<file path="src/rtl/frame_capture_if.sv">
// Pixel stream and classifier handshake between the capture sequencer and the
// hand-mask/classifier datapath.
interface frame_capture_if #(
    parameter int LENGTH     = 16,
    parameter int WIDTH      = 16,
    parameter int PIXEL_BITS = 24
);
    localparam int ROW_W = $clog2(LENGTH);
    localparam int COL_W = $clog2(WIDTH);

    logic                  pix_valid;
    logic [PIXEL_BITS-1:0] pix_hsv;
    logic [ROW_W-1:0]      pix_row;
    logic [COL_W-1:0]      pix_col;
    logic                  cls_start;
    logic                  cls_done;
    logic [1:0]            cls_result;

    modport master (
        output pix_valid, pix_hsv, pix_row, pix_col, cls_start,
        input  cls_done, cls_result
    );

    modport slave (
        input  pix_valid, pix_hsv, pix_row, pix_col, cls_start,
        output cls_done, cls_result
    );
endinterface

</file>
<file path="src/rtl/frame_capture_ctrl.sv">
// Serial-to-pixel frame sequencer: assembles LSB-first HSV words from the Pi link,
// strobes them with row/column indices, runs the classifier and holds its result.
module frame_capture_ctrl #(
    parameter int LENGTH     = 16,
    parameter int WIDTH      = 16,
    parameter int PIXEL_BITS = 24,
    parameter int TIMEOUT    = 4096
) (
    input  logic                   slow_clk,
    input  logic                   dbnc_rst,
    input  logic                   dbnc_pi_clk,
    input  logic                   dbnc_bit,
    frame_capture_if.master        bus,
    output logic [1:0]             result,
    output logic                   result_valid,
    output logic                   busy,
    output logic                   frame_err,
    output logic [2:0]             breadboard,
    output logic [5:0]             led
);

    localparam int ROW_W = $clog2(LENGTH);
    localparam int COL_W = $clog2(WIDTH);
    localparam int CNT_W = $clog2(PIXEL_BITS);
    localparam int WD_W  = $clog2(TIMEOUT);

    localparam logic [CNT_W-1:0] LAST_BIT = CNT_W'(PIXEL_BITS - 1);
    localparam logic [ROW_W-1:0] LAST_ROW = ROW_W'(LENGTH - 1);
    localparam logic [COL_W-1:0] LAST_COL = COL_W'(WIDTH - 1);
    localparam logic [WD_W-1:0]  WD_LAST  = WD_W'(TIMEOUT - 1);

    typedef enum logic [1:0] {
        IDLE     = 2'd0,
        RECV     = 2'd1,
        WAIT_CLS = 2'd2
    } state_t;

    state_t                state_reg, state_next;
    logic                  pi_prev_reg;
    logic [CNT_W-1:0]      bit_cnt_reg, bit_cnt_next;
    logic [ROW_W-1:0]      row_reg, row_next;
    logic [COL_W-1:0]      col_reg, col_next;
    logic [WD_W-1:0]       wdog_reg, wdog_next;
    logic [PIXEL_BITS-1:0] shift_reg, shift_next;
    logic                  pix_valid_reg, pix_valid_next;
    logic [PIXEL_BITS-1:0] pix_hsv_reg, pix_hsv_next;
    logic [ROW_W-1:0]      pix_row_reg, pix_row_next;
    logic [COL_W-1:0]      pix_col_reg, pix_col_next;
    logic                  cls_start_reg, cls_start_next;
    logic [1:0]            result_reg, result_next;
    logic                  result_valid_reg, result_valid_next;
    logic                  frame_err_reg, frame_err_next;
    logic [2:0]            bb_reg, bb_next;
    logic [3:0]            led_lo_reg, led_lo_next;

    logic                  pi_edge;
    logic                  word_done;
    logic                  wd_expired;
    logic                  accept_bit;
    logic [PIXEL_BITS-1:0] shift_upd;

    assign pi_edge    = dbnc_pi_clk & ~pi_prev_reg;
    assign word_done  = (bit_cnt_reg == LAST_BIT);
    assign wd_expired = (wdog_reg == WD_LAST);

    // Word as it stands once the bit arriving in this edge cycle is included.
    generate
        for (genvar gi = 0; gi < PIXEL_BITS; gi++) begin : g_shift
            assign shift_upd[gi] = (bit_cnt_reg == CNT_W'(gi)) ? dbnc_bit : shift_reg[gi];
        end
    endgenerate

    always_comb begin
        state_next        = state_reg;
        bit_cnt_next      = bit_cnt_reg;
        row_next          = row_reg;
        col_next          = col_reg;
        wdog_next         = wdog_reg;
        shift_next        = shift_reg;
        pix_valid_next    = 1'b0;
        pix_hsv_next      = pix_hsv_reg;
        pix_row_next      = pix_row_reg;
        pix_col_next      = pix_col_reg;
        cls_start_next    = 1'b0;
        result_next       = result_reg;
        result_valid_next = result_valid_reg;
        frame_err_next    = frame_err_reg;
        bb_next           = bb_reg;
        led_lo_next       = led_lo_reg;
        accept_bit        = 1'b0;

        case (state_reg)
            IDLE: begin
                wdog_next = '0;
                if (pi_edge) begin
                    state_next = RECV;
                    accept_bit = 1'b1;
                end
            end

            RECV: begin
                // A stalled link drops the whole frame so the next one starts aligned.
                if (wd_expired) begin
                    state_next     = IDLE;
                    bit_cnt_next   = '0;
                    row_next       = '0;
                    col_next       = '0;
                    wdog_next      = '0;
                    frame_err_next = 1'b1;
                end else if (pi_edge) begin
                    wdog_next  = '0;
                    accept_bit = 1'b1;
                end else begin
                    wdog_next = wdog_reg + 1'b1;
                end
            end

            WAIT_CLS: begin
                if (pi_edge) begin
                    frame_err_next = 1'b1;
                end
                if (wd_expired) begin
                    state_next        = IDLE;
                    wdog_next         = '0;
                    frame_err_next    = 1'b1;
                    result_valid_next = 1'b0;
                    bb_next           = 3'b000;
                end else if (bus.cls_done && !cls_start_reg) begin
                    state_next        = IDLE;
                    wdog_next         = '0;
                    result_next       = bus.cls_result;
                    result_valid_next = 1'b1;
                    case (bus.cls_result)
                        2'b00: begin led_lo_next = 4'b0001; bb_next = 3'b110; end
                        2'b01: begin led_lo_next = 4'b0010; bb_next = 3'b101; end
                        2'b10: begin led_lo_next = 4'b0100; bb_next = 3'b011; end
                        default: begin led_lo_next = 4'b1000; bb_next = 3'b000; end
                    endcase
                end else begin
                    wdog_next = wdog_reg + 1'b1;
                end
            end

            default: state_next = IDLE;
        endcase

        if (accept_bit) begin
            shift_next = shift_upd;
            if (word_done) begin
                bit_cnt_next   = '0;
                pix_valid_next = 1'b1;
                pix_hsv_next   = shift_upd;
                pix_row_next   = row_reg;
                pix_col_next   = col_reg;
                if (col_reg == LAST_COL) begin
                    col_next = '0;
                    if (row_reg == LAST_ROW) begin
                        row_next       = '0;
                        state_next     = WAIT_CLS;
                        cls_start_next = 1'b1;
                        wdog_next      = '0;
                    end else begin
                        row_next = row_reg + 1'b1;
                    end
                end else begin
                    col_next = col_reg + 1'b1;
                end
            end else begin
                bit_cnt_next = bit_cnt_reg + 1'b1;
            end
        end
    end

    always_ff @(posedge slow_clk or posedge dbnc_rst) begin
        if (dbnc_rst) begin
            state_reg        <= IDLE;
            pi_prev_reg      <= 1'b1;
            bit_cnt_reg      <= '0;
            row_reg          <= '0;
            col_reg          <= '0;
            wdog_reg         <= '0;
            shift_reg        <= '0;
            pix_valid_reg    <= 1'b0;
            pix_hsv_reg      <= '0;
            pix_row_reg      <= '0;
            pix_col_reg      <= '0;
            cls_start_reg    <= 1'b0;
            result_reg       <= 2'b00;
            result_valid_reg <= 1'b0;
            frame_err_reg    <= 1'b0;
            bb_reg           <= 3'b111;
            led_lo_reg       <= 4'b0000;
        end else begin
            state_reg        <= state_next;
            pi_prev_reg      <= dbnc_pi_clk;
            bit_cnt_reg      <= bit_cnt_next;
            row_reg          <= row_next;
            col_reg          <= col_next;
            wdog_reg         <= wdog_next;
            shift_reg        <= shift_next;
            pix_valid_reg    <= pix_valid_next;
            pix_hsv_reg      <= pix_hsv_next;
            pix_row_reg      <= pix_row_next;
            pix_col_reg      <= pix_col_next;
            cls_start_reg    <= cls_start_next;
            result_reg       <= result_next;
            result_valid_reg <= result_valid_next;
            frame_err_reg    <= frame_err_next;
            bb_reg           <= bb_next;
            led_lo_reg       <= led_lo_next;
        end
    end

    assign bus.pix_valid = pix_valid_reg;
    assign bus.pix_hsv   = pix_hsv_reg;
    assign bus.pix_row   = pix_row_reg;
    assign bus.pix_col   = pix_col_reg;
    assign bus.cls_start = cls_start_reg;

    assign busy         = (state_reg != IDLE);
    assign result       = result_reg;
    assign result_valid = result_valid_reg;
    assign frame_err    = frame_err_reg;
    assign breadboard   = bb_reg;
    assign led          = {frame_err_reg, busy, led_lo_reg};

endmodule

</file>
<file path="src/flat_wrapper.sv">
// flat-port wrapper written by rule: the top's interface ports become plain ports
module frame_capture_ctrl_flat 
#(
    parameter int LENGTH     = 16,
    parameter int WIDTH      = 16,
    parameter int PIXEL_BITS = 24,
    parameter int TIMEOUT    = 4096
)
  (slow_clk, dbnc_rst, dbnc_pi_clk, dbnc_bit, result, result_valid, busy, frame_err, breadboard, led, bus_pix_valid, bus_pix_hsv, bus_pix_row, bus_pix_col, bus_cls_start, bus_cls_done, bus_cls_result);
  frame_capture_if #(.LENGTH(LENGTH), .WIDTH(WIDTH), .PIXEL_BITS(PIXEL_BITS)) bus_i ();
  input  logic slow_clk;
  input  logic dbnc_rst;
  input  logic dbnc_pi_clk;
  input  logic dbnc_bit;
  output logic [1:0] result;
  output logic result_valid;
  output logic busy;
  output logic frame_err;
  output logic [2:0] breadboard;
  output logic [5:0] led;
  output wire logic [$bits(bus_i.pix_valid)-1:0] bus_pix_valid;
  output wire logic [$bits(bus_i.pix_hsv)-1:0] bus_pix_hsv;
  output wire logic [$bits(bus_i.pix_row)-1:0] bus_pix_row;
  output wire logic [$bits(bus_i.pix_col)-1:0] bus_pix_col;
  output wire logic [$bits(bus_i.cls_start)-1:0] bus_cls_start;
  input wire logic [$bits(bus_i.cls_done)-1:0] bus_cls_done;
  input wire logic [$bits(bus_i.cls_result)-1:0] bus_cls_result;
  assign bus_pix_valid = bus_i.pix_valid;
  assign bus_pix_hsv = bus_i.pix_hsv;
  assign bus_pix_row = bus_i.pix_row;
  assign bus_pix_col = bus_i.pix_col;
  assign bus_cls_start = bus_i.cls_start;
  assign bus_i.cls_done = bus_cls_done;
  assign bus_i.cls_result = bus_cls_result;
  frame_capture_ctrl #(.LENGTH(LENGTH), .WIDTH(WIDTH), .PIXEL_BITS(PIXEL_BITS), .TIMEOUT(TIMEOUT)) u_core (.slow_clk(slow_clk), .dbnc_rst(dbnc_rst), .dbnc_pi_clk(dbnc_pi_clk), .dbnc_bit(dbnc_bit), .bus(bus_i), .result(result), .result_valid(result_valid), .busy(busy), .frame_err(frame_err), .breadboard(breadboard), .led(led));
endmodule
</file>
<file path="config.mk">
export PLATFORM = ihp-sg13g2
export DESIGN_NAME = frame_capture_ctrl_flat
export DESIGN_NICKNAME = d
export VERILOG_FILES = /design/src/rtl/frame_capture_if.sv /design/src/rtl/frame_capture_ctrl.sv /design/src/flat_wrapper.sv
export SDC_FILE = /design/constraint.sdc
export NUM_CORES = 1
export LEC_CHECK = 0
export BUFFER_PORTS_ARGS = -buffer_cell sg13g2_buf_2
export CAP_MARGIN = 30
export CORE_UTILIZATION = 63
export CTS_CLUSTER_DIAMETER = 50
export DETAILED_ROUTE_END_ITERATION = 10
export PLACE_DENSITY = 0.87
export SETUP_SLACK_MARGIN = 0.4
export SYNTH_ARGS = -nofsm -noshare
export SYNTH_HDL_FRONTEND = slang
export SYNTH_SLANG_ARGS = --single-unit
</file>
<file path="constraint.sdc">
create_clock -name slow_clk -period 3.19 [get_ports slow_clk]
set_input_delay 0.4785 -clock slow_clk [delete_from_list [all_inputs] [get_ports slow_clk]]
set_output_delay 0.4785 -clock slow_clk [all_outputs]
set_load 0.05 [all_outputs]
</file>
==> impl_metrics.toml, run 1 <==
[yosys]
syn_inst = 450
yosys.area.top_type = "dfrbpq_1"
yosys-top-cells-area = "dfrbpq_1 52%, mux2_1 16%, nor4_1 4.3%"
ys.flop_type = "dfrbpq_1"
synth_cell_type_count = 34
ys_top_cells_by_count = "96 x dfrbpq_1, 80 x mux2_1, 36 x nor4_1"
seq_area_frac_synth = 0.517
yosys.area.top_type_share = 0.517
synth_seq_cells = 96
yosys_warnings = 1
synth.most_common_cell = "dfrbpq_1"
syn_area_per_cell_um2 = 20.2
synth_fp_nets = 457
synth_area_um2 = 9100

[floorplan]
io_pins = 55
initial_core_util = 0.650
tap-cell-count = 0
die_y_um = 155
core-area_um2 = 14000
die_x_um = 155
core.rowCount = 31
die-area_um2 = 24100

[power_and_ir_drop]
vdd_drop_max_mv = 2.90
leakage_nw = 330
p_per_area_nw_per_um2 = 304

[drt]
drt_wl_total_um = 14300
vias = 3596
drc = 0
first_pass_iters = 4
postRouteAntennaNets = 0
wire_per_inst_um = 27.6
vias_per_cell = 6.92
drt_iter0_drc = 213

[final_layout]
drive_gt1_frac = 0.148
area_growth_pct = 6.40
largest_register_ffs = 24
final_net_count = 529
antenna_cells = 0

[sta]
hold_violations = 0
rsz0062_at_grt = "no"
drv_slew = 0
drv_fanout = 1
maxSlewHeadroom = 0.793
worstMarginPinSlew_ps = 518
fin_crit_sh = 0.584
clock-skew-final_ps = 4.19
fmax_mhz = 537
period_needed_ps = 1860
setup_tns_ps = 0
fin_ws_ps = 1330
setup_violations = 0

[clock_network]
hold_buffers = 0
cts_buffers = 17
htree_num_levels = 4
cts_tree = "done"
clockRootBuffer = "buf_4"
clock_sinks = 96
cts_resized = 0
clkTransAtPathRegs_ps = 40
postCtsSetupBuffers = 0
clock_latency_ps = 340
clockBufferDepth = 2

[setup_path]
cp_cell_sequence = "nand3b_1 > nor3_2 > nand2_2 > inv_8 > buf_1 > mux2_1"
critical_path.slowest_cell = "nand3b_1"
critPathRequiredTime_ps = 3410
critical-path-top-delay-family = "simple AND/OR/NAND/NOR gates"
path_max_fanout = 8
critPathKind = "register to register"
critPathMaxStageDelay_ps = 370
critPathBufInv = 2
critPathArrivalTime_ps = 2080
worst_setup_path_end_kind = "register"
critPathLaunchType = "register"

[global_routing]
grt_pass1_wl_um = 23400
grtUsageTotal = 0.0836
grt_max_degree = 17
antenna_found_initial = 0
gr-total-overflow = 0
grt_pass1_vias = 3714

[outcome]
violations = "fanout limit"
status = "finished, violations left"

[placed_design]
portBuffers = 54
preCtsSetupSlack_ps = 1080
place_congestion = 0.502
dp_hpwl_um = 11000

[worst_hold_path]
hold_path.class = "primary input to register"

[flow_run]
maxCapViolations = 0
## power by group
group | internal, mW | switching [mW]
clock network | 0.378 | 0.274
registers | 1.82 | 0.0727
logic | 0.195 | 0.206
total | 2.39 | 0.553
## layer usage
layer   track usage  up-vias  wire [um]
Metal5            0        -         18
Metal2        0.212     1633       7440
Metal3        0.127      114       6060
Metal1            -     1847          -
Metal4      0.00493        2        813
## per-stage QoR
step                      std cells  power, mW  instance area [um2]   util  hold slack [ps]
after floorplan                 450       2.27                 9100      -              299
after global placement          503       2.29                 9290  0.663              297
after global routing            520       3.05                 9680  0.691              262
final                           520       2.95                 9680  0.691              282
after CTS                       520       2.95                 9680  0.691              265
after detailed placement        503       2.30                 9290  0.663              305
## logic make-up (layout without fill, tap and decap cells)
| group | count (synthesis) | count (layout) | share of synthesized area |
|---|---|---|---|
| xor+xnor | 3 | 3 | 0.00478 |
| buf+inv | 64 | 134 | 0.0809 |
| flops | 96 | 96 | 0.517 |
| simple gates | 165 | 165 | 0.187 |
| compound gates | 42 | 42 | 0.0514 |
| mux | 80 | 80 | 0.159 |
## layout make-up
cell class	count	area (um2)
Sequential cell	96	4700
Timing Repair Buffer	99	816
Clock buffer	17	392
Multi-Input combinational cell	290	3660
Fill cell	620	4320
Inverter	18	111
## worst reg2reg max path: cells and delay by family (launching register included)
| kind | cells | stage delay [ps] |
|---|---|---|
| DFF | 1 | 250 |
| and+or+nand+nor | 3 | 1000 |
| buffers and inverters | 2 | 280 |
| muxes | 1 | 210 |
## cell usage in the layout (no fill, tap or decap)
cell type / netlist / routed
and3_1: 1 / 1
nor3_1: 13 / 13
nor2b_1: 7 / 7
nand2_2: 1 / 1
nand2b_1: 12 / 12
nor4_1: 36 / 36
nor3_2: 1 / 1
nor2_1: 17 / 17
buf_2: 16 / 54
a21o_1: 12 / 12
mux2_1: 80 / 80
a221oi_1: 6 / 6
nand4_1: 8 / 8
a21oi_1: 3 / 3
or2_1: 8 / 8
nand3_1: 14 / 14
a22oi_1: 6 / 6
buf_8: 5 / 16
dfrbpq_1: 96 / 96
and4_1: 10 / 10
or4_1: 3 / 3
o21ai_1: 15 / 15
inv_1: 17 / 17
nand3b_1: 5 / 5
nand2_1: 13 / 13
xor2_1: 2 / 2
inv_8: 1 / 1
buf_4: 4 / 1
or3_1: 10 / 10
and2_1: 3 / 3
xnor2_1: 1 / 1
nor4_2: 3 / 3
buf_1: 17 / 45
## worst paths after layout
| path | start | end | slack [ps] | depth (start not counted) |
|---|---|---|---|---|
| setup / recovery | u_core.bit_cnt_reg[4]$_DFFE_PP0P_ | u_core.bus.pix_hsv[0]$_DFFE_PP0P_ | 1330 | 6 |
| hold / removal | dbnc_pi_clk | u_core.pi_prev_reg$_DFF_PP1_ | 280 | 2 |
| setup reg to reg | u_core.bit_cnt_reg[4]$_DFFE_PP0P_ | u_core.bus.pix_hsv[0]$_DFFE_PP0P_ | 1330 | 6 |
| hold reg to reg | u_core.breadboard[0]$_DFFE_PP1P_ | u_core.breadboard[0]$_DFFE_PP1P_ | 310 | 2 |
| max in group asynchronous | dbnc_rst | u_core.bus.cls_start$_DFF_PP0_ | 2000 | 5 |
| min in group asynchronous | dbnc_rst | u_core.bus.pix_valid$_DFF_PP0_ | 450 | 2 |
Power figures use the tool's default switching activity.
==> run 2: changes to the inputs <==
- CORE_UTILIZATION: 63 -> 59
- PLACE_DENSITY: 0.87 -> 0.82
- clock period: 3.19 -> 1.9 ns (I/O delays scaled with it)
==> run 2 against run 1 <==
The flow still finishes with violations (fanout limit). Clock power grew 67%. Sequential power grew 68%. Cell count grew 4.0%. Register-to-register slack lost 870 ps. Count of clock-buffer cells in the layout is the same. Worst hold slack lost 200 ps. Worst setup slack lost 870 ps. Fmax grew 29%. Critical path depth is the same. Via count grew 1.3%. Critical endpoint is now u_core.shift_reg[2]$_DFFE_PP0P_. Largest cell class unchanged. Largest power group unchanged.
==> impl_metrics.toml, run 2 (synthesis results as in run 1) <==
[sta]
rsz0062_at_grt = "yes"
clock-skew-final_ps = 4.38
setup_violations = 0
period_needed_ps = 1440
drv_slew = 0
drv_fanout = 1
hold_violations = 0
setup_tns_ps = 0
worstMarginPinSlew_ps = 339
fin_crit_sh = 0.758
maxSlewHeadroom = 0.865
fin_ws_ps = 460
fmax_mhz = 694

[drt]
wire_per_inst_um = 26.4
first_pass_iters = 4
vias = 3643
postRouteAntennaNets = 0
drt_iter0_drc = 213
drc = 0
drt_wl_total_um = 14300
vias_per_cell = 6.73

[setup_path]
worst_setup_path_end_kind = "register"
critPathArrivalTime_ps = 1650
timing.rr.start = "u_core.state_reg[1]$_DFF_PP0_"
critical_path.slowest_cell = "nor4_1"
critPathRequiredTime_ps = 2110
r2r_end = "u_core.shift_reg[2]$_DFFE_PP0P_"
path_max_fanout = 8
critPathLaunchType = "register"
reg2reg_depth = 6
critPathMaxStageDelay_ps = 260
worst-r2r-setup-slack_ps = 460
critPathKind = "register to register"
critPathMostFrequentCell = "buf_1"
critical-path-top-delay-family = "buffers and inverters"
critPathBufInv = 4
cp_cell_sequence = "buf_1 > buf_1 > buf_1 > buf_1 > nor4_1 > mux2_1"

[global_routing]
grt_pass1_vias = 3702
grtUsageTotal = 0.0776
grt_pass1_wl_um = 23300
antenna_found_initial = 0
top_usage_layer = "Metal2"
use_metal2 = 0.196
grt_use_metal3 = 0.122
grt_max_degree = 17
gr-total-overflow = 0
use_metal4 = 0.00107

[worst_hold_path]
hold_end = "u_core.pi_prev_reg$_DFF_PP1_"
hold_path_depth = 2
hold_path.class = "primary input to register"
hold_start = "dbnc_pi_clk"

[placed_design]
dp_hpwl_um = 10900
placed_area_um2 = 9380
preCtsSetupSlack_ps = 354
portBuffers = 54
place_congestion = 0.505

[final_layout]
multi_input_area_um2 = 3690
fin_area_um2 = 9870
area.sequential_um2 = 4700
final_net_count = 550
final_common_cell = "dfrbpq_1"
fin_util = 0.659
largest_register_ffs = 24
area_growth_pct = 8.49
antenna_cells = 0
fillers = 693
drive_gt1_frac = 0.163
layout_common_cells = "95 x dfrbpq_1, 80 x mux2_1, 60 x buf_2, 60 x buf_1, 34 x nor4_1"

[clock_network]
clockRootBuffer = "buf_4"
hold_buffers = 0
cts_buffers = 17
clock_latency_ps = 330
clkTransAtPathRegs_ps = 40
htree_num_levels = 4
cts_tree = "done"
clockBufferDepth = 2
clock_sinks = 96

[floorplan]
die_y_um = 159
tap-cell-count = 0
die_x_um = 159
core-area_um2 = 15000
core.rowCount = 32
io_pins = 55
initial_core_util = 0.608
die-area_um2 = 25300

[power_and_ir_drop]
total_power_mw = 4.95
vdd_drop_max_mv = 8.24
p_per_area_nw_per_um2 = 501
leakage_nw = 382

[outcome]
violations = "fanout limit"
status = "finished, violations left"

[flow_run]
maxCapViolations = 0
## run 2: per-stage QoR
step,instances,hold slack (ps)
after floorplan,450,299
after global placement,515,296
after detailed placement,515,308
after CTS,533,67.1
after global routing,541,56.5
final,541,86.1
## run 2: worst reg2reg max path: cells and delay by family (launching register included)
family                 cells  stage delay, ps
buffers and inverters      4             610
AND/OR/NAND/NOR            1             260
flip-flops                 1             240
multiplexers               1             220
## run 2: final cells by class
class                   instances  share of cell area
clock buffers                  17              0.0397
multi-input cells             290               0.373
flip-flops and latches         96               0.476
repair buffers                120              0.0992
inverters                      18              0.0114
## run 2: worst max-delay path by stage
stage,from,to,cells past startpoint
after floorplan,u_core.state_reg[1]$_DFF_PP0_,led[4],5
after global routing,u_core.state_reg[1]$_DFF_PP0_,u_core.shift_reg[2]$_DFFE_PP0P_,6
after global placement,dbnc_pi_clk,u_core.bus.pix_hsv[2]$_DFFE_PP0P_,7
final,u_core.state_reg[1]$_DFF_PP0_,u_core.shift_reg[2]$_DFFE_PP0P_,6
after detailed placement,u_core.wdog_reg[0]$_DFF_PP0_,u_core.row_reg[1]$_DFF_PP0_,7
after CTS,u_core.wdog_reg[0]$_DFF_PP0_,u_core.row_reg[1]$_DFF_PP0_,7
## run 2: per-layer routing
metal / wire length [um] / up-vias
Metal5: 21 / -
Metal4: 506 / 2
Metal3: 6210 / 107
Metal2: 7540 / 1648
Metal1: - / 1886
## run 2: power by group
group / switching [mW] / internal [mW]
combinational: 0.342 / 0.331
clock: 0.458 / 0.634
sequential: 0.126 / 3.06
total: 0.926 / 4.02
## run 2: repair_timing
item,in CTS,in global routing
setup buffers,1,8
cloned,0,0
setup endpoints to repair,4,39
pin swaps,1,2
resized for setup,0,8
==> run 3: changes to the inputs <==
- clock period: 1.9 -> 1.4 ns (I/O delays scaled with it)
==> run 3 against run 2 <==
The run still ends with fanout limit unresolved. Fmax grew 15%. Non-clock buffer count rose by 81. Clock skew increased by 3.0 ps. Sequential share of layout area is 7.3 points lower. Sequential power rose by 36%. Routed wire length rose by 34%. Worst setup slack worse by 310 ps. Core utilization is 13 points higher. Final area rose by 19%. Clock power up 55%. Count of clock-buffer cells in the layout rose by 15. Worst hold slack better by 3.8 ps. Critical endpoint is now u_core.row_reg[2]$_DFF_PP0_. Largest cell class unchanged.
==> impl_metrics.toml, run 3 (synthesis results as in run 1) <==
[drt]
dr_wl_metal3_um = 7150
postRouteAntennaNets = 0
vias_per_cell = 6.78
wl_metal2_um = 10500
dr_wl_metal4_um = 1530
drt_iter0_drc = 390
drt_wl_total_um = 19100
first_pass_iters = 5
drc = 0
wire_per_inst_um = 30.1
vias = 4317

[global_routing]
grt_pass1_wl_um = 27300
grtUsageTotal = 0.0916
gr-total-overflow = 0
grt_max_degree = 17
grt_pass1_vias = 4130
antenna_found_initial = 0

[sta]
rsz0062_at_grt = "yes"
fin_crit_sh = 0.893
hold_violations = 0
setup_violations = 0
setup_tns_ps = 0
fin_ws_ps = 150
drv_slew = 0
maxSlewHeadroom = 0.900
fmax_mhz = 800
drv_fanout = 1
worstMarginPinSlew_ps = 251
period_needed_ps = 1250
clock-skew-final_ps = 7.42

[floorplan]
tap-cell-count = 0
core.rowCount = 32
core-area_um2 = 15000
initial_core_util = 0.608
die_y_um = 159
die_x_um = 159
io_pins = 55
die-area_um2 = 25300

[setup_path]
r2r_end = "u_core.row_reg[2]$_DFF_PP0_"
critical_path.slowest_cell = "or4_1"
path_max_fanout = 4
critPathRequiredTime_ps = 1620
worst_setup_path_end_kind = "register"
startpoint = "u_core.pi_prev_reg$_DFF_PP1_"
endpoint = "u_core.row_reg[2]$_DFF_PP0_"
critPathLaunchType = "register"
cp_cell_sequence = "nand4_1 > buf_2 > or4_1 > nor4_1 > or3_1"
worst-r2r-setup-slack_ps = 150
critPathMaxStageDelay_ps = 280
timing.rr.start = "u_core.pi_prev_reg$_DFF_PP1_"
reg2reg_depth = 5
critPathKind = "register to register"
critPathArrivalTime_ps = 1470

[worst_hold_path]
hold_path.class = "primary input to register"

[clock_network]
clockRootBuffer = "buf_4"
cts_buffers = 17
clock_latency_ps = 340
htree_num_levels = 4
clockBufferDepth = 2
clock_sinks = 96
cts_tree = "done"
clkTransAtPathRegs_ps = 40

[final_layout]
antenna_cells = 0
stdcell_count = 637
area_growth_pct = 29.2
largest_register_ffs = 24
drive_gt1_frac = 0.333
layout_common_cells = "102 x buf_1, 80 x mux2_1, 75 x buf_2, 75 x dfrbpq_1, 39 x buf_8"
final_common_cell = "buf_1"
final_net_count = 631

[placed_design]
dpl.cell_count = 535
dp_hpwl_um = 11700
place_congestion = 0.517
preCtsSetupSlack_ps = 28.5
portBuffers = 54

[power_and_ir_drop]
leakage_nw = 315
p_per_area_nw_per_um2 = 621
vdd_drop_max_mv = 8.03

[flow_run]
maxCapViolations = 0

[outcome]
violations = "fanout limit"
status = "finished, violations left"
[run 3: changes by cell type in the layout (fill, tap and decap cells not counted), sizes merged]
cell         before  now
buf             137  232
dlygate4sd3       0    1
[run 3: per-layer routing]
metal / share of wire / track usage / vias up
Metal5: 0 / 0 / -
Metal3: 0.37 / 0.128 / 251
Metal1: - / - / 2078
Metal4: 0.080 / 0.00551 / 0
Metal2: 0.55 / 0.248 / 1988
[run 3: where the power goes]
part           internal (mW)  switching (mW)
Clock                  0.983           0.709
Combinational          0.637           0.635
Sequential              4.16           0.171
[run 3: what timing repair did]
action,in CTS,in global routing
hold buffers,1,0
setup buffers,39,30
hold endpoints to repair,1,0
pin swaps,28,42
resized for setup,75,64
setup endpoints to repair,96,97
[run 3: cell type report]
| cell class | count | area (um2) |
|---|---|---|
| clock buffers | 32 | 501 |
| fillers | 502 | 3220 |
| inverters | 18 | 116 |
| multi-input cells | 290 | 4090 |
| flip-flops and latches | 96 | 4740 |
| repair buffers | 201 | 2300 |
[run 3: worst min-delay path by stage]
| stage | to | depth (start not counted) | start |
|---|---|---|---|
| final | u_core.result[1]$_DFFE_PP0P_ | 2 | bus_cls_result[1] |
| after global routing | u_core.result[1]$_DFFE_PP0P_ | 2 | bus_cls_result[1] |
| after CTS | u_core.result[1]$_DFFE_PP0P_ | 2 | bus_cls_result[1] |
| after detailed placement | u_core.breadboard[0]$_DFFE_PP1P_ | 2 | u_core.breadboard[0]$_DFFE_PP1P_ |
| after global placement | u_core.result_valid$_DFFE_PP0P_ | 2 | u_core.result_valid$_DFFE_PP0P_ |
| after floorplan | u_core.pi_prev_reg$_DFF_PP1_ | 1 | dbnc_pi_clk |
[run 3: stage by stage]
step | hold slack [ps] | total power, mW | util | cell area, um2
after global routing | 70.4 | 7.54 | 0.785 | 11800
final | 89.9 | 7.30 | 0.785 | 11800
after CTS | 80.8 | 7.11 | 0.740 | 11100
after global placement | 293 | 5.28 | 0.655 | 9820
after floorplan | 261 | 5.19 | - | 9500
after detailed placement | 301 | 5.32 | 0.655 | 9820
[run 3: worst max-delay path, delay by kind of cell, from the launching register on]
family	cells	cell delay, ps
buffers and inverters	1	140
DFF	1	200
and+or+nand+nor	4	780
